Note: the PDK is modified. The flow below ran on IHP SG13G2 with a modified .lib file, in which the cells' delays, pin capacitances and power were randomly rescaled. The results are therefore not those of the original IHP SG13G2. The other PDK files (.lef, .gds, wire RC) are unchanged.

### config.mk
export PLATFORM = ihp-sg13g2
export DESIGN_NAME = alu_seq_flat
export DESIGN_NICKNAME = d
export VERILOG_FILES = /design/src/rtl/alu_seq_pkg.sv /design/src/rtl/alu_seq_if.sv /design/src/rtl/alu_seq_core.sv /design/src/rtl/alu_seq.sv /design/src/flat_wrapper.sv
export SDC_FILE = /design/constraint.sdc
export NUM_CORES = 1
export LEC_CHECK = 0
export BUFFER_PORTS_ARGS = -buffer_cell sg13g2_buf_2
export CORE_MARGIN = 20
export CORE_UTILIZATION = 50
export CTS_BUF_LIST = sg13g2_buf_4 sg13g2_buf_8
export CTS_CLUSTER_DIAMETER = 60
export DETAILED_ROUTE_END_ITERATION = 12
export LIB_FILES = /design/modified/sg13g2_stdcell_typ_1p20V_25C.lib
export PLACE_DENSITY = 0.69
export REMOVE_ABC_BUFFERS = 1
export SYNTH_ARGS = -nofsm -noshare
export SYNTH_HDL_FRONTEND = slang
export SYNTH_SLANG_ARGS = --single-unit
export TNS_END_PERCENT = 20
### constraint.sdc
create_clock -name clk -period 3 [get_ports clk]
set_input_delay 0.15 -clock clk [delete_from_list [all_inputs] [get_ports clk]]
set_output_delay 0.15 -clock clk [all_outputs]
set_load 0.01 [all_outputs]
### src/rtl/alu_seq_pkg.sv
// Shared opcodes, flag payload and sizing helper for the sequential ALU.
package alu_seq_pkg;

  localparam logic [2:0] OP_ADD  = 3'b000;
  localparam logic [2:0] OP_OR   = 3'b001;
  localparam logic [2:0] OP_AND  = 3'b010;
  localparam logic [2:0] OP_XOR  = 3'b011;
  localparam logic [2:0] OP_SUB  = 3'b100;
  localparam logic [2:0] OP_SHL  = 3'b101;
  localparam logic [2:0] OP_SHR  = 3'b110;
  localparam logic [2:0] OP_PASS = 3'b111;

  typedef struct packed {
    logic c;
    logic z;
    logic n;
    logic v;
  } flags_t;

  // Number of low b bits used as the shift amount.
  function automatic int unsigned shamt_w(input int unsigned width);
    return $clog2(width);
  endfunction

endpackage

### src/rtl/alu_seq_if.sv
// Operand/op beat in, result/flags out, with valid/ready on both sides.
interface alu_seq_if #(parameter int unsigned WIDTH = 8);
  logic             in_valid;
  logic             in_ready;
  logic [WIDTH-1:0] a;
  logic [WIDTH-1:0] b;
  logic [2:0]       sel;
  logic             acc_en;
  logic             acc_clr;
  logic             out_valid;
  logic             out_ready;
  logic [WIDTH-1:0] out;
  logic             flag_c;
  logic             flag_z;
  logic             flag_n;
  logic             flag_v;
  logic [WIDTH-1:0] acc;

  modport master (
    output in_valid, a, b, sel, acc_en, acc_clr, out_ready,
    input  in_ready, out_valid, out, flag_c, flag_z, flag_n, flag_v, acc
  );

  modport slave (
    input  in_valid, a, b, sel, acc_en, acc_clr, out_ready,
    output in_ready, out_valid, out, flag_c, flag_z, flag_n, flag_v, acc
  );
endinterface

### src/rtl/alu_seq_core.sv
// Combinational ALU datapath: result plus carry/borrow and signed overflow.
module alu_seq_core
  import alu_seq_pkg::*;
#(
  parameter int unsigned WIDTH = 8
) (
  input  logic [WIDTH-1:0] a,
  input  logic [WIDTH-1:0] b,
  input  logic [2:0]       sel,
  output logic [WIDTH-1:0] result_c,
  output logic             carry_c,
  output logic             ovf_c
);

  localparam int unsigned SHAMT_W = shamt_w(WIDTH);

  logic [WIDTH:0]   sum_c;
  logic [WIDTH:0]   diff_c;
  logic [SHAMT_W-1:0] shamt_c;

  always_comb begin
    sum_c    = {1'b0, a} + {1'b0, b};
    diff_c   = {1'b0, a} - {1'b0, b};
    shamt_c  = b[SHAMT_W-1:0];
    result_c = b;
    carry_c  = 1'b0;
    ovf_c    = 1'b0;
    case (sel)
      OP_ADD: begin
        result_c = sum_c[WIDTH-1:0];
        carry_c  = sum_c[WIDTH];
        ovf_c    = (a[WIDTH-1] == b[WIDTH-1]) && (sum_c[WIDTH-1] != a[WIDTH-1]);
      end
      OP_OR:  result_c = a | b;
      OP_AND: result_c = a & b;
      OP_XOR: result_c = a ^ b;
      // Top bit of the extended difference is the unsigned borrow.
      OP_SUB: begin
        result_c = diff_c[WIDTH-1:0];
        carry_c  = diff_c[WIDTH];
        ovf_c    = (a[WIDTH-1] != b[WIDTH-1]) && (diff_c[WIDTH-1] != a[WIDTH-1]);
      end
      OP_SHL:  result_c = a << shamt_c;
      OP_SHR:  result_c = a >> shamt_c;
      default: result_c = b;
    endcase
  end

endmodule

### src/rtl/alu_seq.sv
// Registered ALU with accumulator mode and a single-entry output stage.
module alu_seq
  import alu_seq_pkg::*;
#(
  parameter int unsigned WIDTH = 8
) (
  input logic     clk,
  input logic     rst,
  alu_seq_if.slave bus
);

  localparam logic [0:0] ST_EMPTY = 1'b0;
  localparam logic [0:0] ST_FULL  = 1'b1;

  logic [0:0]       state_q, state_d;
  logic [WIDTH-1:0] out_q, out_d;
  logic [WIDTH-1:0] acc_q, acc_d;
  flags_t           flags_q, flags_d;
  logic [WIDTH-1:0] a_eff_c;
  logic [WIDTH-1:0] result_c;
  logic             carry_c;
  logic             ovf_c;
  logic             ready_c;
  logic             accept_c;

  assign ready_c  = (state_q == ST_EMPTY) || bus.out_ready;
  assign accept_c = bus.in_valid && ready_c;
  // A same-cycle clear wins over the accumulator as the A operand.
  assign a_eff_c  = bus.acc_clr ? '0 : (bus.acc_en ? acc_q : bus.a);

  alu_seq_core #(.WIDTH(WIDTH)) u_core (
    .a        (a_eff_c),
    .b        (bus.b),
    .sel      (bus.sel),
    .result_c (result_c),
    .carry_c  (carry_c),
    .ovf_c    (ovf_c)
  );

  always_comb begin
    state_d = state_q;
    out_d   = out_q;
    flags_d = flags_q;
    acc_d   = acc_q;
    if (accept_c) begin
      state_d   = ST_FULL;
      out_d     = result_c;
      flags_d.c = carry_c;
      flags_d.z = (result_c == '0);
      flags_d.n = result_c[WIDTH-1];
      flags_d.v = ovf_c;
    end else if (bus.out_ready) begin
      state_d = ST_EMPTY;
    end
    if (accept_c && bus.acc_en) begin
      acc_d = result_c;
    end else if (bus.acc_clr) begin
      acc_d = '0;
    end
  end

  always_ff @(posedge clk) begin
    if (rst) begin
      state_q <= ST_EMPTY;
      out_q   <= '0;
      flags_q <= '0;
      acc_q   <= '0;
    end else begin
      state_q <= state_d;
      out_q   <= out_d;
      flags_q <= flags_d;
      acc_q   <= acc_d;
    end
  end

  assign bus.in_ready  = ready_c;
  assign bus.out_valid = (state_q == ST_FULL);
  assign bus.out       = out_q;
  assign bus.flag_c    = flags_q.c;
  assign bus.flag_z    = flags_q.z;
  assign bus.flag_n    = flags_q.n;
  assign bus.flag_v    = flags_q.v;
  assign bus.acc       = acc_q;

endmodule

### src/flat_wrapper.sv
// flat-port wrapper written by rule: the top's interface ports become plain ports
module alu_seq_flat import alu_seq_pkg::*;
#(
  parameter int unsigned WIDTH = 8
)
  (clk, rst, bus_in_valid, bus_a, bus_b, bus_sel, bus_acc_en, bus_acc_clr, bus_out_ready, bus_in_ready, bus_out_valid, bus_out, bus_flag_c, bus_flag_z, bus_flag_n, bus_flag_v, bus_acc);
  alu_seq_if #(.WIDTH(WIDTH)) bus_i ();
  input logic clk;
  input logic rst;
  input wire logic [$bits(bus_i.in_valid)-1:0] bus_in_valid;
  input wire logic [$bits(bus_i.a)-1:0] bus_a;
  input wire logic [$bits(bus_i.b)-1:0] bus_b;
  input wire logic [$bits(bus_i.sel)-1:0] bus_sel;
  input wire logic [$bits(bus_i.acc_en)-1:0] bus_acc_en;
  input wire logic [$bits(bus_i.acc_clr)-1:0] bus_acc_clr;
  input wire logic [$bits(bus_i.out_ready)-1:0] bus_out_ready;
  output wire logic [$bits(bus_i.in_ready)-1:0] bus_in_ready;
  output wire logic [$bits(bus_i.out_valid)-1:0] bus_out_valid;
  output wire logic [$bits(bus_i.out)-1:0] bus_out;
  output wire logic [$bits(bus_i.flag_c)-1:0] bus_flag_c;
  output wire logic [$bits(bus_i.flag_z)-1:0] bus_flag_z;
  output wire logic [$bits(bus_i.flag_n)-1:0] bus_flag_n;
  output wire logic [$bits(bus_i.flag_v)-1:0] bus_flag_v;
  output wire logic [$bits(bus_i.acc)-1:0] bus_acc;
  assign bus_i.in_valid = bus_in_valid;
  assign bus_i.a = bus_a;
  assign bus_i.b = bus_b;
  assign bus_i.sel = bus_sel;
  assign bus_i.acc_en = bus_acc_en;
  assign bus_i.acc_clr = bus_acc_clr;
  assign bus_i.out_ready = bus_out_ready;
  assign bus_in_ready = bus_i.in_ready;
  assign bus_out_valid = bus_i.out_valid;
  assign bus_out = bus_i.out;
  assign bus_flag_c = bus_i.flag_c;
  assign bus_flag_z = bus_i.flag_z;
  assign bus_flag_n = bus_i.flag_n;
  assign bus_flag_v = bus_i.flag_v;
  assign bus_acc = bus_i.acc;
  alu_seq #(.WIDTH(WIDTH)) u_core (.clk(clk), .rst(rst), .bus(bus_i));
endmodule
### ihp-sg13g2_excerpts/config.mk
# From ihp-sg13g2/config.mk (excerpt)
# A value set with ?= is a default, which the design's own settings replace.
export DONT_USE_CELLS += \
sg13g2_lgcp_1 \
sg13g2_sighold \
sg13g2_slgcp_1 \
sg13g2_dfrbp_2
export MIN_ROUTING_LAYER    ?= Metal2
export MAX_ROUTING_LAYER    ?= Metal5
### ihp-sg13g2_excerpts/tech.lef
# From ihp-sg13g2/lef/sg13g2_tech.lef (excerpt)
LAYER Metal2
  TYPE ROUTING ;
  DIRECTION VERTICAL ;
  PITCH 0.48 ;
  WIDTH 0.20 ;
END Metal2
LAYER Metal3
  TYPE ROUTING ;
  DIRECTION HORIZONTAL ;
  PITCH 0.42 ;
  WIDTH 0.20 ;
END Metal3
LAYER Metal4
  TYPE ROUTING ;
  DIRECTION VERTICAL ;
  PITCH 0.48 ;
  WIDTH 0.20 ;
END Metal4
LAYER Metal5
  TYPE ROUTING ;
  DIRECTION HORIZONTAL ;
  PITCH 0.42 ;
  WIDTH 0.20 ;
END Metal5
# From ihp-sg13g2/lef/sg13g2_stdcell.lef (excerpt)
SITE CoreSite
  CLASS CORE ;
  SIZE 0.48 BY 3.78 ;
END CoreSite
### ihp-sg13g2_excerpts/setRC.tcl
# From ihp-sg13g2/setRC.tcl (excerpt)
# Resistance in kohm and capacitance in pF, per um of wire. Final timing uses extracted values instead.
set_layer_rc -layer Metal2 -resistance 2.53519E-03 -capacitance 1.69121E-04
set_layer_rc -layer Metal3 -resistance 1.54329E-03 -capacitance 1.82832E-04
set_layer_rc -layer Metal4 -resistance 6.31424E-04 -capacitance 1.66454E-04
set_layer_rc -layer Metal5 -resistance 6.84051E-04 -capacitance 8.57431E-05
set_wire_rc -signal -resistance 2.07259E-03 -capacitance 1.73072E-04
set_wire_rc -clock -resistance 2.48603E-03 -capacitance 1.44812E-04
### ihp-sg13g2_excerpts/modified/cells.lib
/* modified .lib (not the original values) */
/* An excerpt, not the whole library; the values are the modified ones that the flow read. It holds,
   for a selection of cell families, the type with the most instances after synthesis of run 1. Some
   cells of the worst setup path after synthesis of run 1 are included. Some of that path's arcs
   have their delay table, with only the index points near the path's slews and loads. Of an arc's
   conditions, only those that set its delay on the path are kept. The other tables are samples, cut
   to their first index points. Other cells, attributes and tables are omitted. */
/* /design/modified/sg13g2_stdcell_typ_1p20V_25C.lib (modified) */
library (sg13g2_stdcell_typ_1p20V_25C) {
  delay_model : table_lookup;
  capacitive_load_unit (1,pf);
  leakage_power_unit : "1pW";
  time_unit : "1ns";
  voltage_unit : "1V";
  nom_voltage : 1.2;
  power_lut_template (POWER_7x7ds1) {
    variable_1 : input_transition_time;
    variable_2 : total_output_net_capacitance;
  }
  lu_table_template (TIMING_DELAY_7x7ds1) {
    variable_1 : input_net_transition;
    variable_2 : total_output_net_capacitance;
  }
  power_lut_template (passive_POWER_7x1ds1) {
    variable_1 : input_transition_time;
  }
  cell (sg13g2_a21o_1) {
    area : 12.7008;
    pin (X) {
      direction : "output";
      function : "((A1*A2)+B1)";
      max_capacitance : 0.3;
      timing () {
        related_pin : "A2";
        timing_sense : positive_unate;
        timing_type : combinational;
        when : "!B1";
        cell_rise (TIMING_DELAY_7x7ds1) {
          index_1 ("0.0966, 0.174, 0.3294");
          index_2 ("0.001, 0.0234");
          values ( \
            "0.103762, 0.166251", \
            "0.12511, 0.188564", \
            "0.157318, 0.222504" \
          );
        }
      }
    }
    pin (A1) {
      direction : "input";
      capacitance : 0.00192948;
    }
    pin (A2) {
      direction : "input";
      capacitance : 0.00199321;
    }
    pin (B1) {
      direction : "input";
      capacitance : 0.00186846;
    }
  }
  cell (sg13g2_a21oi_1) {
    area : 9.072;
    cell_leakage_power : 175.15;
    pin (Y) {
      direction : "output";
      function : "!((A1*A2)+B1)";
      max_capacitance : 0.3;
      internal_power () {
        related_pin : "B1";
        rise_power (POWER_7x7ds1) {
          index_1 ("0.0186, 0.0966, 0.174");
          index_2 ("0.001, 0.0234, 0.039");
          values ( \
            "0.00191816, 0.00230087, 0.00226557", \
            "0.00186732, 0.00208801, 0.00212909", \
            "0.00199903, 0.00202253, 0.00207343" \
          );
        }
      }
    }
    pin (A1) {
      direction : "input";
      capacitance : 0.00213988;
    }
    pin (A2) {
      direction : "input";
      capacitance : 0.00216514;
    }
    pin (B1) {
      direction : "input";
      capacitance : 0.00204359;
    }
  }
  cell (sg13g2_and2_1) {
    area : 9.072;
    cell_leakage_power : 167.884;
    pin (X) {
      direction : "output";
      function : "(A*B)";
      max_capacitance : 0.3;
      timing () {
        related_pin : "B";
        timing_sense : positive_unate;
        timing_type : combinational;
        cell_rise (TIMING_DELAY_7x7ds1) {
          index_1 ("0.0186, 0.0966, 0.174");
          index_2 ("0.001, 0.0234");
          values ( \
            "0.0474791, 0.0936037", \
            "0.0681939, 0.114847", \
            "0.0823162, 0.129772" \
          );
        }
      }
    }
    pin (A) {
      direction : "input";
      capacitance : 0.0022883;
    }
    pin (B) {
      direction : "input";
      capacitance : 0.00228251;
    }
  }
  cell (sg13g2_buf_1) {
    area : 7.2576;
    cell_leakage_power : 216.221;
    pin (X) {
      direction : "output";
      function : "A";
      max_capacitance : 0.3;
    }
    pin (A) {
      direction : "input";
      capacitance : 0.00237656;
    }
  }
  cell (sg13g2_buf_2) {
    area : 9.072;
    pin (X) {
      direction : "output";
      function : "A";
      max_capacitance : 0.6;
      timing () {
        related_pin : "A";
        timing_sense : positive_unate;
        timing_type : combinational;
        cell_rise (TIMING_DELAY_7x7ds1) {
          index_1 ("0.0186, 0.0966");
          index_2 ("0.001, 0.0468");
          values ( \
            "0.0470974, 0.10601", \
            "0.0785471, 0.138367" \
          );
        }
      }
    }
    pin (A) {
      direction : "input";
      capacitance : 0.00275022;
    }
  }
  cell (sg13g2_dfrbpq_1) {
    area : 48.9888;
    cell_leakage_power : 658.566;
    pin (Q) {
      direction : "output";
      function : "IQ";
      max_capacitance : 0.3;
      timing () {
        related_pin : "CLK";
        timing_sense : non_unate;
        timing_type : rising_edge;
        cell_rise (TIMING_DELAY_7x7ds1) {
          index_1 ("0.0186, 0.0966, 0.174");
          index_2 ("0.001, 0.0234");
          values ( \
            "0.106292, 0.150658", \
            "0.13184, 0.176597", \
            "0.149295, 0.19397" \
          );
        }
      }
    }
    pin (CLK) {
      direction : "input";
      capacitance : 0.00199417;
      internal_power () {
        rise_power (passive_POWER_7x1ds1) {
          index_1 ("0.0186, 0.0966, 0.174");
          values ( \
            "0.0082851, 0.00799537, 0.00801517" \
          );
        }
      }
    }
    pin (D) {
      direction : "input";
      capacitance : 0.00102213;
    }
    pin (RESET_B) {
      direction : "input";
      capacitance : 0.0036624;
    }
    ff (IQ,IQN) {
      clear : "RESET_B'";
      clocked_on : "CLK";
      next_state : "D";
    }
  }
  cell (sg13g2_inv_1) {
    area : 5.4432;
    cell_leakage_power : 57.3329;
    pin (Y) {
      direction : "output";
      function : "!(A)";
      max_capacitance : 0.3;
      timing () {
        related_pin : "A";
        timing_sense : negative_unate;
        timing_type : combinational;
        cell_rise (TIMING_DELAY_7x7ds1) {
          index_1 ("0.0186, 0.0966, 0.174");
          index_2 ("0.001, 0.0234");
          values ( \
            "0.0117219, 0.0483912", \
            "0.022705, 0.072606", \
            "0.0281918, 0.0917871" \
          );
        }
      }
    }
    pin (A) {
      direction : "input";
      capacitance : 0.00212191;
    }
  }
  cell (sg13g2_mux2_1) {
    area : 18.144;
    cell_leakage_power : 497.605;
    pin (X) {
      direction : "output";
      function : "(!S*A0)+(S*A1)";
      max_capacitance : 0.3;
      timing () {
        related_pin : "S";
        timing_sense : negative_unate;
        timing_type : combinational;
        when : "(A0 * !A1)";
        cell_rise (TIMING_DELAY_7x7ds1) {
          index_1 ("0.0186, 0.0966");
          index_2 ("0.001, 0.0234");
          values ( \
            "0.0832046, 0.133059", \
            "0.107181, 0.15711" \
          );
        }
      }
    }
    pin (A0) {
      direction : "input";
      capacitance : 0.00247469;
    }
    pin (A1) {
      direction : "input";
      capacitance : 0.0025673;
    }
    pin (S) {
      direction : "input";
      capacitance : 0.00449478;
    }
  }
  cell (sg13g2_nand2_1) {
    area : 7.2576;
    cell_leakage_power : 82.0581;
    pin (Y) {
      direction : "output";
      function : "!(A*B)";
      max_capacitance : 0.3;
    }
    pin (A) {
      direction : "input";
      capacitance : 0.00204901;
    }
    pin (B) {
      direction : "input";
      capacitance : 0.00211447;
    }
  }
  cell (sg13g2_nand4_1) {
    area : 10.8864;
    pin (Y) {
      direction : "output";
      function : "!(A*B*C*D)";
      max_capacitance : 0.3;
      timing () {
        related_pin : "D";
        timing_sense : negative_unate;
        timing_type : combinational;
        cell_fall (TIMING_DELAY_7x7ds1) {
          index_1 ("0.0186, 0.0966, 0.174");
          index_2 ("0.001, 0.0234");
          values ( \
            "0.066365, 0.208712", \
            "0.0870352, 0.231988", \
            "0.1012, 0.250749" \
          );
        }
      }
    }
    pin (A) {
      direction : "input";
      capacitance : 0.00203843;
    }
    pin (B) {
      direction : "input";
      capacitance : 0.00213734;
    }
    pin (C) {
      direction : "input";
      capacitance : 0.00215064;
    }
    pin (D) {
      direction : "input";
      capacitance : 0.00212953;
    }
  }
  cell (sg13g2_nor2_1) {
    area : 7.2576;
    cell_leakage_power : 108.63;
    pin (Y) {
      direction : "output";
      function : "!(A+B)";
      max_capacitance : 0.3;
    }
    pin (A) {
      direction : "input";
      capacitance : 0.00249336;
    }
    pin (B) {
      direction : "input";
      capacitance : 0.00239363;
    }
  }
  cell (sg13g2_nor4_1) {
    area : 10.8864;
    pin (Y) {
      direction : "output";
      function : "!(A+B+C+D)";
      max_capacitance : 0.3;
      timing () {
        related_pin : "C";
        timing_sense : negative_unate;
        timing_type : combinational;
        cell_rise (TIMING_DELAY_7x7ds1) {
          index_1 ("0.0186, 0.0966");
          index_2 ("0.001, 0.0234");
          values ( \
            "0.0937261, 0.349966", \
            "0.116703, 0.374772" \
          );
        }
      }
    }
    pin (A) {
      direction : "input";
      capacitance : 0.00244913;
    }
    pin (B) {
      direction : "input";
      capacitance : 0.00246246;
    }
    pin (C) {
      direction : "input";
      capacitance : 0.00243731;
    }
    pin (D) {
      direction : "input";
      capacitance : 0.00232272;
    }
  }
  cell (sg13g2_o21ai_1) {
    area : 9.072;
    cell_leakage_power : 153.234;
    pin (Y) {
      direction : "output";
      function : "!((A1+A2)*B1)";
      max_capacitance : 0.3;
      timing () {
        related_pin : "A1";
        timing_sense : negative_unate;
        timing_type : combinational;
        cell_rise (TIMING_DELAY_7x7ds1) {
          index_1 ("0.0186, 0.0966");
          index_2 ("0.001, 0.0234, 0.039");
          values ( \
            "0.0394365, 0.13194, 0.195281", \
            "0.0562555, 0.151059, 0.214566" \
          );
        }
      }
      internal_power () {
        related_pin : "B1";
        rise_power (POWER_7x7ds1) {
          index_1 ("0.0186, 0.0966");
          index_2 ("0.001, 0.0234, 0.039");
          values ( \
            "0.00124282, 0.0016197, 0.00161411", \
            "0.00113027, 0.00144649, 0.00147509" \
          );
        }
      }
    }
    pin (A1) {
      direction : "input";
      capacitance : 0.00276467;
    }
    pin (A2) {
      direction : "input";
      capacitance : 0.00273929;
    }
    pin (B1) {
      direction : "input";
      capacitance : 0.0026319;
    }
  }
  cell (sg13g2_or2_1) {
    area : 9.072;
    cell_leakage_power : 178.087;
    pin (X) {
      direction : "output";
      function : "(A+B)";
      max_capacitance : 0.3;
      timing () {
        related_pin : "A";
        timing_sense : positive_unate;
        timing_type : combinational;
        cell_rise (TIMING_DELAY_7x7ds1) {
          index_1 ("0.0186, 0.0966");
          index_2 ("0.001, 0.0234, 0.039");
          values ( \
            "0.047348, 0.102766, 0.13925", \
            "0.0785655, 0.134424, 0.170952" \
          );
        }
      }
    }
    pin (A) {
      direction : "input";
      capacitance : 0.00190094;
    }
    pin (B) {
      direction : "input";
      capacitance : 0.00176878;
    }
  }
  cell (sg13g2_tiehi) {
    area : 7.2576;
    cell_leakage_power : 86.5185;
    pin (L_HI) {
      direction : "output";
      function : "1";
    }
  }
  cell (sg13g2_xnor2_1) {
    area : 14.5152;
    cell_leakage_power : 220.087;
    pin (Y) {
      direction : "output";
      function : "!(A^B)";
      max_capacitance : 0.3;
      timing () {
        related_pin : "B";
        timing_sense : non_unate;
        timing_type : combinational;
        cell_rise (TIMING_DELAY_7x7ds1) {
          index_1 ("0.0186, 0.0966, 0.174");
          index_2 ("0.001, 0.0234");
          values ( \
            "0.0438402, 0.167595", \
            "0.0701584, 0.201087", \
            "0.086664, 0.232962" \
          );
        }
      }
    }
    pin (A) {
      direction : "input";
      capacitance : 0.00539692;
    }
    pin (B) {
      direction : "input";
      capacitance : 0.00488478;
    }
  }
}
Results with the modified .lib:
# Word-level counts from Yosys, hierarchy flattened
# Cells that the tools add are included.
# Widths: inputs -> output; s select.
totals:
  latch_bits: 0
  elab_cells: 43
  rom_bits: 0
  mem_bits_rw: 0
  out_inout_bits: 22
  memories: 0
  register_bits: 21
  in_bits: 25
classes:
  n_lt_le_gt_ge: 0
  add_sub_neg: 2
  n_reduce_logical: 9
  bitwise: 4
  multipliers: 0
  div: 0
  eq_ne: 10
  shift: 2
  muxes: 9
op_table:
  columns: ["op", "count"]
  rows:
  - ["$pmux 8 s7", 1]
  - ["$mux 8", 4]
  - ["$add 8x8->9", 1]
  - ["$eq 3x3->1 const B", 3]
  - ["$sub 8x8->9", 1]
  - ["$and 8x8->8", 1]
  - ["$logic_not 8->1", 1]
  - ["$or 8x8->8", 1]
  - ["$shl 8x3->8", 1]
  - ["$shr 8x3->8", 1]
  - ["$xor 8x8->8", 1]
  - ["$eq 3x2->1 const B", 2]
  - ["$logic_and 1x1->1", 4]
  - ["$pmux 1 s2", 2]
  - ["$reduce_bool 2->1", 2]
  - ["$eq 3x1->1 const B", 1]
  - ["$logic_not 3->1", 1]
  - ["$ne 1x1->1", 3]
  - ["$mux 1", 2]
  - ["$eq 1x1->1", 1]
  - ["$logic_or 1x1->1", 1]
  - ["$not 1->1", 1]

# Logic depth before layout (Yosys ltp)
# Gate-level depths: netlist of run 1.
logic_depth:
  ltp_word: 6
  depth_mapped: 13
  mapped_depth_nobuf: 9

# Hierarchy
# A second synthesis of run 1 with hierarchy kept.
hier_totals:
  cells_unflattened: 406
  hier_area_um2: 4949.2
by_module_without_submodules:
  columns: ["module", "n_inst", "area_per_inst_um2", "cells_per_inst", "seq_area_each_um2"]
  rows:
  - ["alu_seq_core", 1, 2962.4, 278, 0.0]
  - ["alu_seq", 1, 1986.8, 128, 979.8]

# Worst setup path after synthesis of run 1
# OpenSTA, ideal clock, no wires.
synth_timing:
  kind: "input-to-reg"
  start: "input port bus_acc_en"
  end: "register u_core.flags_q, in the netlist u_core.bus.flag_z"
  slack_ns: 1.733
  setup_time_ns: 0.079
  required_ns: 2.921
  arrival_ns: 1.189
  n_path_buf: 2
  cell_stages: 11
  path_cell_list: "mux2_1 > buf_4 > and2_1 > buf_2 > xnor2_1 > mux2_1 > nor4_1 > and4_1 > nand4_1 > nor4_1 > a21o_1"
synth_between:
  elab_chain_cells: 5
  word_cells_on_any_way: 11
  classes_between: "add/sub: 2; shift: 2; mux: 3; bitwise: 3; reduce/logical: 1"
synth_lines:
  columns: ["item", "line", "rtl"]
  rows:
  - ["start: declaration", "flat_wrapper.sv:14", "input wire logic [$bits(bus_i.acc_en)-1:0] bus_acc_en;"]
  - ["$mux 8 (*) (2 in series)", "alu_seq.sv:29", "assign a_eff_c = bus.acc_clr ? '0 : (bus.acc_en ? acc_q : bus.a);"]
  - ["$sub 8x8->9, or another cell as far along", "alu_seq_core.sv:23", "diff_c = {1'b0, a} - {1'b0, b};"]
  - ["$pmux 8 s7 (*)", "alu_seq_core.sv:28", "case (sel)"]
  - ["$logic_not 8->1 (*)", "alu_seq.sv:49", "flags_d.z = (result_c == '0);"]
  - ["end signal: assignment", "alu_seq.sv:71", "flags_q <= flags_d;"]
  - ["end: declaration", "alu_seq.sv:18", "flags_t flags_q, flags_d;"]
# Mark *: on every way between the ends. The rest lies on a longest branch, timed or not.
# A chain may end at the register's enable or synchronous reset.

# Worst setup path in the final report of run 1
layout_timing:
  start: "input port bus_b[0]"
  end: "register u_core.flags_q, in the netlist u_core.bus.flag_z"
layout_between:
  elab_chain_cells: 3
  word_cells_on_any_way: 9
  classes_between: "add/sub: 2; shift: 2; mux: 1; bitwise: 3; reduce/logical: 1"
layout_lines:
  columns: ["item", "line", "rtl"]
  rows:
  - ["start: declaration", "flat_wrapper.sv:12", "input wire logic [$bits(bus_i.b)-1:0] bus_b;"]
  - ["$sub 8x8->9, or another cell as far along", "alu_seq_core.sv:23", null]
  - ["$pmux 8 s7 (*)", "alu_seq_core.sv:28", null]
  - ["$logic_not 8->1 (*)", "alu_seq.sv:49", null]
# Marked as above.

# The excerpt's cells in the synthesized netlist of run 1
synth_cell_usage:
  columns: ["cell_type", "count", "total_area_um2"]
  rows:
  - ["o21ai_1", 47, 426.4]
  - ["nor2_1", 45, 326.6]
  - ["nand2_1", 42, 304.8]
  - ["a21oi_1", 38, 344.7]
  - ["and2_1", 35, 317.5]
  - ["buf_1", 24, 174.2]
  - ["dfrbpq_1", 20, 979.8]
  - ["mux2_1", 19, 344.7]
  - ["nand4_1", 17, 185.1]
  - ["buf_2", 17, 154.2]
  - ["inv_1", 12, 65.3]
  - ["nor4_1", 11, 119.8]
  - ["a21o_1", 9, 114.3]
  - ["or2_1", 9, 81.6]
  - ["xnor2_1", 7, 101.6]
  - ["tiehi", 1, 7.3]
  - ["other types (25)", 166, 2195.2]
  - ["total", 519, 6243.1]

# Cell delays on the worst setup path before layout of run 1
# OpenSTA, ideal clock, no wires.
synth_path_start:
  kind: "input-to-reg"
  port_arrival_ns: 0.1500
synth_path_arcs:
  columns: ["cell_type", "arc", "edges", "in_slew_ns", "load_cap_pF", "cell_delay_ns", "t_out_ns"]
  rows:
  - ["mux2_1", "S->X", "fall->rise", 0.0000, 0.0040, 0.0843, 0.2343]
  - ["buf_4", "A->X", "rise->rise", 0.0267, 0.0226, 0.0780, 0.3122]
  - ["and2_1", "B->X", "rise->rise", 0.0335, 0.0028, 0.0551, 0.3674]
  - ["buf_2", "A->X", "rise->rise", 0.0174, 0.0161, 0.0661, 0.4334]
  - ["xnor2_1", "B->Y", "rise->rise", 0.0372, 0.0093, 0.0966, 0.5301]
  - ["mux2_1", "S->X", "rise->fall", 0.1006, 0.0024, 0.1276, 0.6577]
  - ["nor4_1", "C->Y", "fall->rise", 0.0243, 0.0045, 0.1356, 0.7933]
  - ["and4_1", "D->X", "rise->rise", 0.1329, 0.0022, 0.1218, 0.9151]
  - ["nand4_1", "D->Y", "rise->fall", 0.0245, 0.0022, 0.0759, 0.9910]
  - ["nor4_1", "D->Y", "fall->rise", 0.0615, 0.0020, 0.0932, 1.0842]
  - ["a21o_1", "A2->X", "rise->rise", 0.0990, 0.0010, 0.1045, 1.1886]
synth_capture:
  arrival_ns: 1.1886
  required_ns: 2.9213
  slack_ns: 1.7326

Results with the modified .lib:
==> impl_metrics.tcl, run 1 <==
set metrics [dict create \
    num_vias 4167 \
    crit_path_start_kind "input pin" \
    viasPerCell 7.260 \
    ys_types 41 \
    grt_max_degree 9 \
    drt_first_pass_iters 5 \
    finalCritPeriodShare 0.6133 \
    power.density_nw_per_um2 97.40 \
    reg2reg_from "u_core.bus.acc[1]$_SDFFE_PP0P_" \
    dieArea_um2 23030 \
    multi_input_area_um2 4596 \
    clock_skew_ns 0.002259 \
    ir_drop_uv 3973 \
    final_core_util 0.5583 \
    grt_pass1_wl_um 25620 \
    postRouteAntennaNets 0 \
    max-slew-margin-rel 0.8365 \
    status "finished, final reports clean" \
    finalSetupViolCount 0 \
    place_congestion 0.5534 \
    netSwitchingFraction 0.3280 \
    critPathCapture "u_core.bus.flag_z$_SDFFE_PP0P_" \
    drt-total-wl_um 16200 \
    first_global_vias 3968 \
    pwr-share-comb 0.392 \
    ys_seq_area_frac 0.1569 \
    yosys-top-cells-count "o21ai_1, nor2_1, nand2_1, a21oi_1, and2_1" \
    ys_seq_elements 20 \
    path_class "in -> reg" \
    fillers 711 \
    p_sw_mw 0.2103 \
    cp-end-kind "flop" \
    dp.cells 569 \
    cts_buffers 5 \
    fp.dieH_um 151.7 \
    crit_start "bus_b[0]" \
    post_drt_wl_per_cell_um 28.22 \
    port_buffers 46 \
    ys.flop_type "dfrbpq_1" \
    yosys-top-cells-area "dfrbpq_1, o21ai_1, a21oi_1" \
    reg2regPathDepth 9 \
    layout-drive-gt1-share 0.1254 \
    fin_cells 574 \
    postCtsSetupRepairBufs 0 \
    rows 28 \
    drv_fanout 0 \
    cts.repair.resized 0 \
    synth_area_um2 6243 \
    syn_inst 519 \
    rsz0062_at_grt "false" \
    max_freq_ghz 0.5436 \
    final_max_slew_viol_count 0 \
    regArea_um2 979.8 \
    drc 0 \
    critPathMaxFanout 8 \
    start_util 0.5297 \
    path_clk_slew_ns 0.03 \
    clkPwrFrac 0.155 \
    grt_usage 0.09328 \
    setup-tns-final_ns 0 \
    cts_buffer_depth 2 \
    tightest_slew_ns 0.4099 \
    nNetsFinal 601 \
    cts_tree "built" \
    hold_violations 0 \
    ios 47 \
    cts_sinks 20 \
    ys_warn_count 1 \
    nWellTaps 0 \
    yosysTopAreaCell "dfrbpq_1" \
    wl_metal4_um 997 \
    synth_top_area_share 0.1569 \
    cts_hold_buffers 0 \
    wl_metal3_um 7495 \
    r2r-end "u_core.bus.flag_z$_SDFFE_PP0P_" \
    antenna_found_initial 0 \
    clock_latency_ns 0.15 \
    die_x_um 151.7 \
    seqPwrFrac 0.453 \
    core_um2 11790 \
    cts-root-buf "buf_4" \
    hpwl_um 13360 \
    drv_cap 0 \
    period_minus_slack_ns 1.840 \
    htree_num_levels 2 \
    area.growth.synth_to_final_pct 5.405 \
    worstPathRequired_ns 3.07 \
    leakage_nw 514.4 \
    diodes 0 \
    worstHoldPathType "in -> reg" \
    p_int_mw 0.4302 \
    arrival_ns 1.91 \
    gr-total-overflow 0 \
    drtIter0Drc 321 \
    r2r_slack_ns 1.34 \
    synth.most_common_cell "o21ai_1" \
    wirelength_metal2_um 7704 \
    avgSynthCellArea_um2 12.03 \
]
==> metrics by stage <==
| step | power (mW) | setup slack, ns | hold WS, ns | area [um^2] |
|---|---|---|---|---|
| final | 0.6410 | 1.160 | 0.1246 | 6581 |
| after global routing | 0.6794 | 1.096 | 0.1259 | 6581 |
| after CTS | 0.6388 | 1.195 | 0.1189 | 6581 |
| after detailed placement | 0.5372 | 1.048 | 0.2035 | 6508 |
| after global placement | 0.5348 | 1.047 | 0.2048 | 6508 |
| after floorplan | 0.4369 | 1.690 | 0.1882 | 5801 |
==> flip-flops by register name (all words and copies together), names as in the netlist <==
register	count
u_core.bus.flag_v	1
u_core.bus.flag_n	1
u_core.bus.out	7
u_core.bus.acc	8
u_core.bus.out_valid	1
u_core.bus.flag_c	1
u_core.bus.flag_z	1
==> layout make-up <==
class | count | area share
clock buffer | 5 | 0.01103
inverter | 14 | 0.01213
multi-input combinational | 429 | 0.6984
sequential | 20 | 0.1489
tie | 20 | 0.02206
timing repair buffer | 86 | 0.1075
==> power groups by stage <==
| stage | combinational, mW | clock, mW | sequential (mW) |
|---|---|---|---|
| after global routing | 0.275 | 0.113 | 0.292 |
| after detailed placement | 0.244 | 0 | 0.293 |
| after global placement | 0.242 | 0 | 0.292 |
| after CTS | 0.246 | 0.103 | 0.290 |
| final | 0.251 | 0.0993 | 0.290 |
| after floorplan | 0.143 | 0 | 0.294 |
==> placed cells by master (no fill, tap or decap), types with 2 or more instances in the layout <==
cell type / instances
nor3_1: 24
nor2b_1: 8
or2_1: 9
and2_1: 35
a22oi_1: 7
mux4_1: 8
o21ai_1: 47
nor4_2: 6
buf_4: 5
xnor2_1: 7
nor3_2: 2
tiehi: 20
a21oi_2: 4
buf_1: 40
a21o_1: 9
nand2_1: 42
nor4_1: 11
mux2_1: 19
buf_2: 46
or4_1: 4
dfrbpq_1: 20
nor2_1: 45
nand4_1: 17
nand2_2: 2
or3_1: 3
inv_2: 2
a221oi_1: 15
a21oi_1: 38
inv_1: 12
and4_1: 5
and3_1: 7
nand3_1: 34
nand2b_1: 12
nand3b_1: 4
==> cell families after synthesis <==
| family | Yosys count | synth area share |
|---|---|---|
| muxes | 28 | 0.1072 |
| and+or+nand+nor | 274 | 0.4144 |
| other | 1 | 0.001163 |
| xor gates and xnor gates | 7 | 0.01628 |
| buffers and inverters | 69 | 0.1058 |
| AOI/OAI and AO/OA | 120 | 0.1982 |
| DFF | 20 | 0.1569 |
==> critical path: stages <==
cell      delay [ns]
buf_2           0.06
buf_1           0.11
buf_1           0.16
buf_1           0.20
mux4_1          0.21
and2_1          0.06
or2_1           0.08
a221oi_1        0.14
nand4_1         0.13
a221oi_1        0.09
nand4_1         0.21
nor4_1          0.19
a21o_1          0.12
==> worst min path at each step <==
stage	from	endpoint	slack [ns]	depth (start not counted)
floorplan	rst	u_core.bus.acc[2]$_SDFFE_PP0P_	0.19	1
global placement	u_core.bus.out[0]$_SDFFE_PP0P_	u_core.bus.out[0]$_SDFFE_PP0P_	0.20	2
detailed placement	u_core.bus.flag_c$_SDFFE_PP0P_	u_core.bus.flag_c$_SDFFE_PP0P_	0.20	2
CTS	bus_in_valid	u_core.bus.out_valid$_SDFFE_PP0P_	0.12	3
global route	bus_in_valid	u_core.bus.out_valid$_SDFFE_PP0P_	0.13	3
finish	bus_in_valid	u_core.bus.out_valid$_SDFFE_PP0P_	0.12	3
==> metal layers <==
| metal | global-route usage | up-vias | part of all wire |
|---|---|---|---|
| Metal2 | 0.2339 | 1973 | 0.48 |
| Metal4 | 0 | 0 | 0.062 |
| Metal1 | - | 1988 | - |
| Metal5 | 0 | - | 0 |
| Metal3 | 0.1493 | 206 | 0.46 |
Power figures use the tool's default switching activity.
==> run 2: changes to the inputs <==
PLACE_DENSITY = 0.72   (was 0.69)
clock period = 1.55 ns   (was 3 ns; I/O delays follow)
Results with the modified .lib:
==> impl_metrics.tcl, run 2 (same netlist as run 1, synthesis figures left out) <==
set metrics [dict create \
    clock_latency_ns 0.15 \
    viasPerCell 6.997 \
    hold_end "u_core.bus.out_valid$_SDFFE_PP0P_" \
    drv_fanout 0 \
    dieArea_um2 23030 \
    gr-total-overflow 0 \
    final_max_slew_viol_count 0 \
    finalCritPeriodShare 0.9447 \
    largest_reg_flops 8 \
    max_freq_ghz 0.6829 \
    pwr-share-comb 0.409 \
    cts-root-buf "buf_4" \
    cp-end-kind "flop" \
    drt-total-wl_um 17030 \
    cts_buffers 5 \
    antenna_found_initial 0 \
    mostFrequentLayoutCell "buf_1" \
    whs_ns 0.05750 \
    nNetsFinal 638 \
    arrival_ns 1.53 \
    setup-tns-final_ns 0 \
    r2r-end "u_core.bus.flag_z$_SDFFE_PP0P_" \
    path_clk_slew_ns 0.03 \
    cts_hold_buffers 0 \
    drtIter0Drc 389 \
    fillers 747 \
    period_minus_slack_ns 1.464 \
    netSwitchingFraction 0.3369 \
    rsz0062_at_grt "false" \
    cts_buffer_depth 2 \
    place_congestion 0.5224 \
    layout-drive-gt1-share 0.1358 \
    reg2reg_from "u_core.bus.acc[0]$_SDFFE_PP0P_" \
    crit_start "u_core.bus.acc[0]$_SDFFE_PP0P_" \
    ir_drop_uv 3987 \
    holdCritStartpoint "bus_in_valid" \
    clkPwrFrac 0.155 \
    first_global_vias 4039 \
    grt_usage 0.09580 \
    nWellTaps 0 \
    p_int_mw 0.8518 \
    cts_sinks 20 \
    p_sw_mw 0.4330 \
    most-common-layout-cells "buf_1, buf_2, o21ai_1" \
    worstHoldPathType "in -> reg" \
    tightest_slew_ns 0.3045 \
    hpwl_um 14110 \
    reg2regPathDepth 10 \
    postRouteAntennaNets 0 \
    port_buffers 46 \
    hold_violations 0 \
    hold_depth 3 \
    grt_pass1_wl_um 26270 \
    cts_tree "built" \
    path_class "reg -> reg" \
    die_x_um 151.7 \
    start_util 0.5297 \
    num_vias 4275 \
    core_um2 11790 \
    htree_num_levels 2 \
    ios 47 \
    rows 28 \
    finalSetupViolCount 0 \
    r2r_slack_ns 0.09 \
    worstPathRequired_ns 1.62 \
    crit_path_start_kind "flop" \
    clock_skew_ns 0.003344 \
    post_drt_wl_per_cell_um 27.88 \
    max-slew-margin-rel 0.8785 \
    regArea_um2 979.8 \
    diodes 0 \
    leakage_nw 478.9 \
    drt_first_pass_iters 4 \
    fp.dieH_um 151.7 \
    power.density_nw_per_um2 186.5 \
    critPathMaxFanout 7 \
    multi_input_area_um2 4618 \
    drv_cap 0 \
    seqPwrFrac 0.437 \
    grt_max_degree 9 \
    area.growth.synth_to_final_pct 10.40 \
    drc 0 \
    status "finished, final reports clean" \
]
-- run 2: area by class of cell --
class                   instances  area share
flip-flops and latches         20      0.1421
repair buffers                123      0.1448
multi-input cells             429      0.6699
clock buffers                   5     0.01053
tie cells                      20     0.02106
inverters                      14     0.01158
-- run 2: power groups by stage --
stage               logic, mW  registers (mW)  clock network [mW]
global placement        0.491           0.565                   0
floorplan               0.276           0.570                   0
finish                  0.525           0.561               0.199
detailed placement      0.500           0.566                   0
global route            0.571           0.563               0.220
CTS                     0.503           0.561               0.201
-- run 2: layer usage --
layer / vias to the layer above / global-route usage / wire [um]
Metal5: - / 0.0007584 / 84
Metal4: 8 / 0.003356 / 1283
Metal2: 1961 / 0.2396 / 8038
Metal1: 2053 / - / -
Metal3: 253 / 0.1505 / 7625
-- run 2: what timing repair did --
item / 4_1_cts / 5_1_grt
endpoints found under the setup margin: 0 / 1
resized for setup: 0 / 3
setup buffers: 0 / 5
hold endpoints to repair: 0 / 0
-- run 2: worst max path at each step --
| stage | to | slack (ns) | cells past startpoint |
|---|---|---|---|
| CTS | u_core.bus.flag_z$_SDFFE_PP0P_ | 0.06 | 10 |
| global route | u_core.bus.flag_z$_SDFFE_PP0P_ | 0.006 | 10 |
| finish | u_core.bus.flag_z$_SDFFE_PP0P_ | 0.09 | 10 |
| global placement | u_core.bus.flag_z$_SDFFE_PP0P_ | 0.06 | 12 |
| floorplan | u_core.bus.flag_z$_SDFFE_PP0P_ | 0.27 | 9 |
| detailed placement | u_core.bus.flag_z$_SDFFE_PP0P_ | 0.03 | 12 |
-- run 2: through the flow --
stage | power, mW | utilization | cell area (um^2) | cells | setup WS (ns)
floorplan | 0.8455 | - | 5801 | 483 | 0.2655
global placement | 1.056 | 0.5733 | 6757 | 601 | 0.05946
detailed placement | 1.066 | 0.5733 | 6757 | 601 | 0.02843
CTS | 1.266 | 0.5794 | 6829 | 606 | 0.05563
global route | 1.353 | 0.5848 | 6893 | 611 | 0.005858
finish | 1.285 | 0.5848 | 6893 | 611 | 0.08570
-- run 2: worst max-delay path, stage by stage (launching register included) --
cell	delay, ns
dfrbpq_1	0.17
nand2b_1	0.08
a221oi_1	0.06
buf_2	0.09
nor3_1	0.20
a21oi_2	0.16
nor4_2	0.13
or3_1	0.13
a21oi_1	0.07
nor4_2	0.15
a21o_1	0.13
==> run 3: changes to the inputs <==
clock period = 1.2 ns   (was 1.55 ns; I/O delays follow)
Results with the modified .lib:
==> impl_metrics.tcl, run 3 (same netlist as run 1, synthesis figures left out) <==
set metrics [dict create \
    status "finished, violations left" \
    violations "negative setup slack" \
    diodes 0 \
    tightest_slew_ns 0.2568 \
    max-slew-margin-rel 0.8976 \
    stdcell_area_um2 8107 \
    rsz0062_at_grt "true" \
    clock_latency_ns 0.15 \
    postRouteAntennaNets 0 \
    drc 0 \
    grt_max_degree 9 \
    period_minus_slack_ns 1.391 \
    antenna_found_initial 0 \
    power.density_nw_per_um2 220.5 \
    dieArea_um2 23030 \
    path_class "reg -> reg" \
    r2r-end "u_core.bus.flag_z$_SDFFE_PP0P_" \
    cts_sinks 20 \
    metal4_usage 0.006119 \
    mostFrequentLayoutCell "buf_1" \
    grt.metal3_usage 0.1653 \
    cts_buffers 5 \
    drtIter0Drc 334 \
    finalSetupViolCount 13 \
    drv_fanout 0 \
    holdCritStartpoint "bus_in_valid" \
    most-common-layout-cells "buf_1, buf_2, o21ai_1" \
    reg2regPathDepth 12 \
    area.growth.synth_to_final_pct 29.85 \
    hold_depth 3 \
    hold_violations 0 \
    arrival_ns 1.46 \
    drt_first_pass_iters 4 \
    cts-root-buf "buf_4" \
    nNetsFinal 765 \
    crit_path_start_kind "flop" \
    setup-tns-final_ns -1.388 \
    top_usage_layer "Metal2" \
    final_max_slew_viol_count 0 \
    critPathMaxFanout 5 \
    finalCritPeriodShare 1.159 \
    first_global_vias 4710 \
    ios 47 \
    layout-drive-gt1-share 0.1775 \
    place_congestion 0.5653 \
    viasPerCell 6.549 \
    cts_hold_buffers 0 \
    worstHoldPathType "in -> reg" \
    placed_cell_area_um2 7795 \
    nWellTaps 0 \
    ir_drop_uv 4797 \
    drv_cap 0 \
    cts_buffer_depth 2 \
    cp-end-kind "flop" \
    largest_reg_flops 8 \
    grt_usage 0.1080 \
    fp.dieH_um 151.7 \
    num_vias 4833 \
    die_x_um 151.7 \
    whs_ns 0.03908 \
    fillers 651 \
    hold_end "u_core.bus.out_valid$_SDFFE_PP0P_" \
    htree_num_levels 2 \
    start_util 0.5297 \
    worstPathRequired_ns 1.27 \
    core_um2 11790 \
    clock_skew_ns 0.003369 \
    cts_tree "built" \
    grt_pass1_wl_um 29720 \
    hpwl_um 15500 \
    port_buffers 46 \
    use_metal2 0.2746 \
    layout_setup_ws_ns -0.1910 \
    max_freq_ghz 0.7189 \
    post_drt_wl_per_cell_um 25.30 \
    reg2reg_from "u_core.bus.acc[0]$_SDFFE_PP0P_" \
    leakage_nw 410.7 \
    gr-total-overflow 0 \
    path_clk_slew_ns 0.03 \
    rows 28 \
    r2r_slack_ns -0.19 \
    drt-total-wl_um 18670 \
]
==> run 3: cell count changes in the layout (fill, tap and decap cells not counted), moves of 3 or more <==
cell / before / now
nor3_1: 24 / 21
nor4_1: 9 / 6
buf_8: 0 / 9
a21oi_1: 38 / 32
nand2_1: 42 / 39
a21oi_2: 4 / 10
buf_1: 68 / 167
nor4_2: 8 / 11
nor3_2: 2 / 5
buf_2: 54 / 73
nand2_2: 2 / 5
==> run 3: repair_timing <==
action / in CTS / in global routing
endpoints found under the hold margin: 0 / 0
setup endpoints to repair: 13 / 15
pin swaps: 18 / 6
resized for setup: 21 / 7
setup buffers: 11 / 1
==> run 3: worst max path at each step <==
stage / startpoint / endpoint / cells after the start / slack, ns
2_1_floorplan: u_core.bus.acc[1]$_SDFFE_PP0P_ / u_core.bus.flag_z$_SDFFE_PP0P_ / 9 / -0.08
3_3_place_gp: bus_acc_en / u_core.bus.flag_z$_SDFFE_PP0P_ / 13 / -0.28
3_5_place_dp: bus_acc_en / u_core.bus.flag_z$_SDFFE_PP0P_ / 13 / -0.34
4_1_cts: u_core.bus.acc[0]$_SDFFE_PP0P_ / u_core.bus.flag_z$_SDFFE_PP0P_ / 13 / -0.15
5_1_grt: u_core.bus.acc[0]$_SDFFE_PP0P_ / u_core.bus.flag_z$_SDFFE_PP0P_ / 12 / -0.32
6_report: u_core.bus.acc[0]$_SDFFE_PP0P_ / u_core.bus.flag_z$_SDFFE_PP0P_ / 12 / -0.19
==> run 3: layout make-up <==
cell class                 instances  area [um^2]  area share
sequential                        20        983.4      0.1213
timing repair buffer             250         2101      0.2592
tie                               20        145.2     0.01791
clock buffer                       5        72.58    0.008953
multi-input combinational        429         4725      0.5828
inverter                          14        79.83    0.009848
==> run 3: report_power, final <==
| part | total (mW) | internal (mW) | switching [mW] |
|---|---|---|---|
| Clock | 0.251 | 0.125 | 0.126 |
| Sequential | 0.724 | 0.711 | 0.0128 |
| Combinational | 0.813 | 0.348 | 0.465 |
| Total | 1.79 | 1.18 | 0.603 |
==> run 3: critical path: stages, from the launching register on <==
cell	delay (ns)
dfrbpq_2	0.13
nand2b_2	0.09
a221oi_1	0.14
buf_2	0.11
nor3_2	0.04
buf_1	0.06
buf_1	0.05
a21o_1	0.12
nand3b_1	0.06
nand2b_1	0.08
nand4_1	0.14
nor4_1	0.17
a21o_1	0.12
==> run 3: routing by layer <==
metal / up-vias / routed length (um)
Metal1: 2320 / -
Metal2: 2213 / 8748
Metal3: 294 / 8188
Metal4: 6 / 1679
Metal5: - / 56
==> run 3: stage by stage <==
stage / utilization / power, mW / instances / setup slack [ns]
floorplan: - / 1.092 / 483 / -0.08450
global placement: 0.6613 / 1.463 / 721 / -0.2812
detailed placement: 0.6613 / 1.484 / 721 / -0.3416
CTS: 0.6847 / 1.765 / 737 / -0.1534
global route: 0.6878 / 1.898 / 738 / -0.3193
finish: 0.6878 / 1.788 / 738 / -0.1910
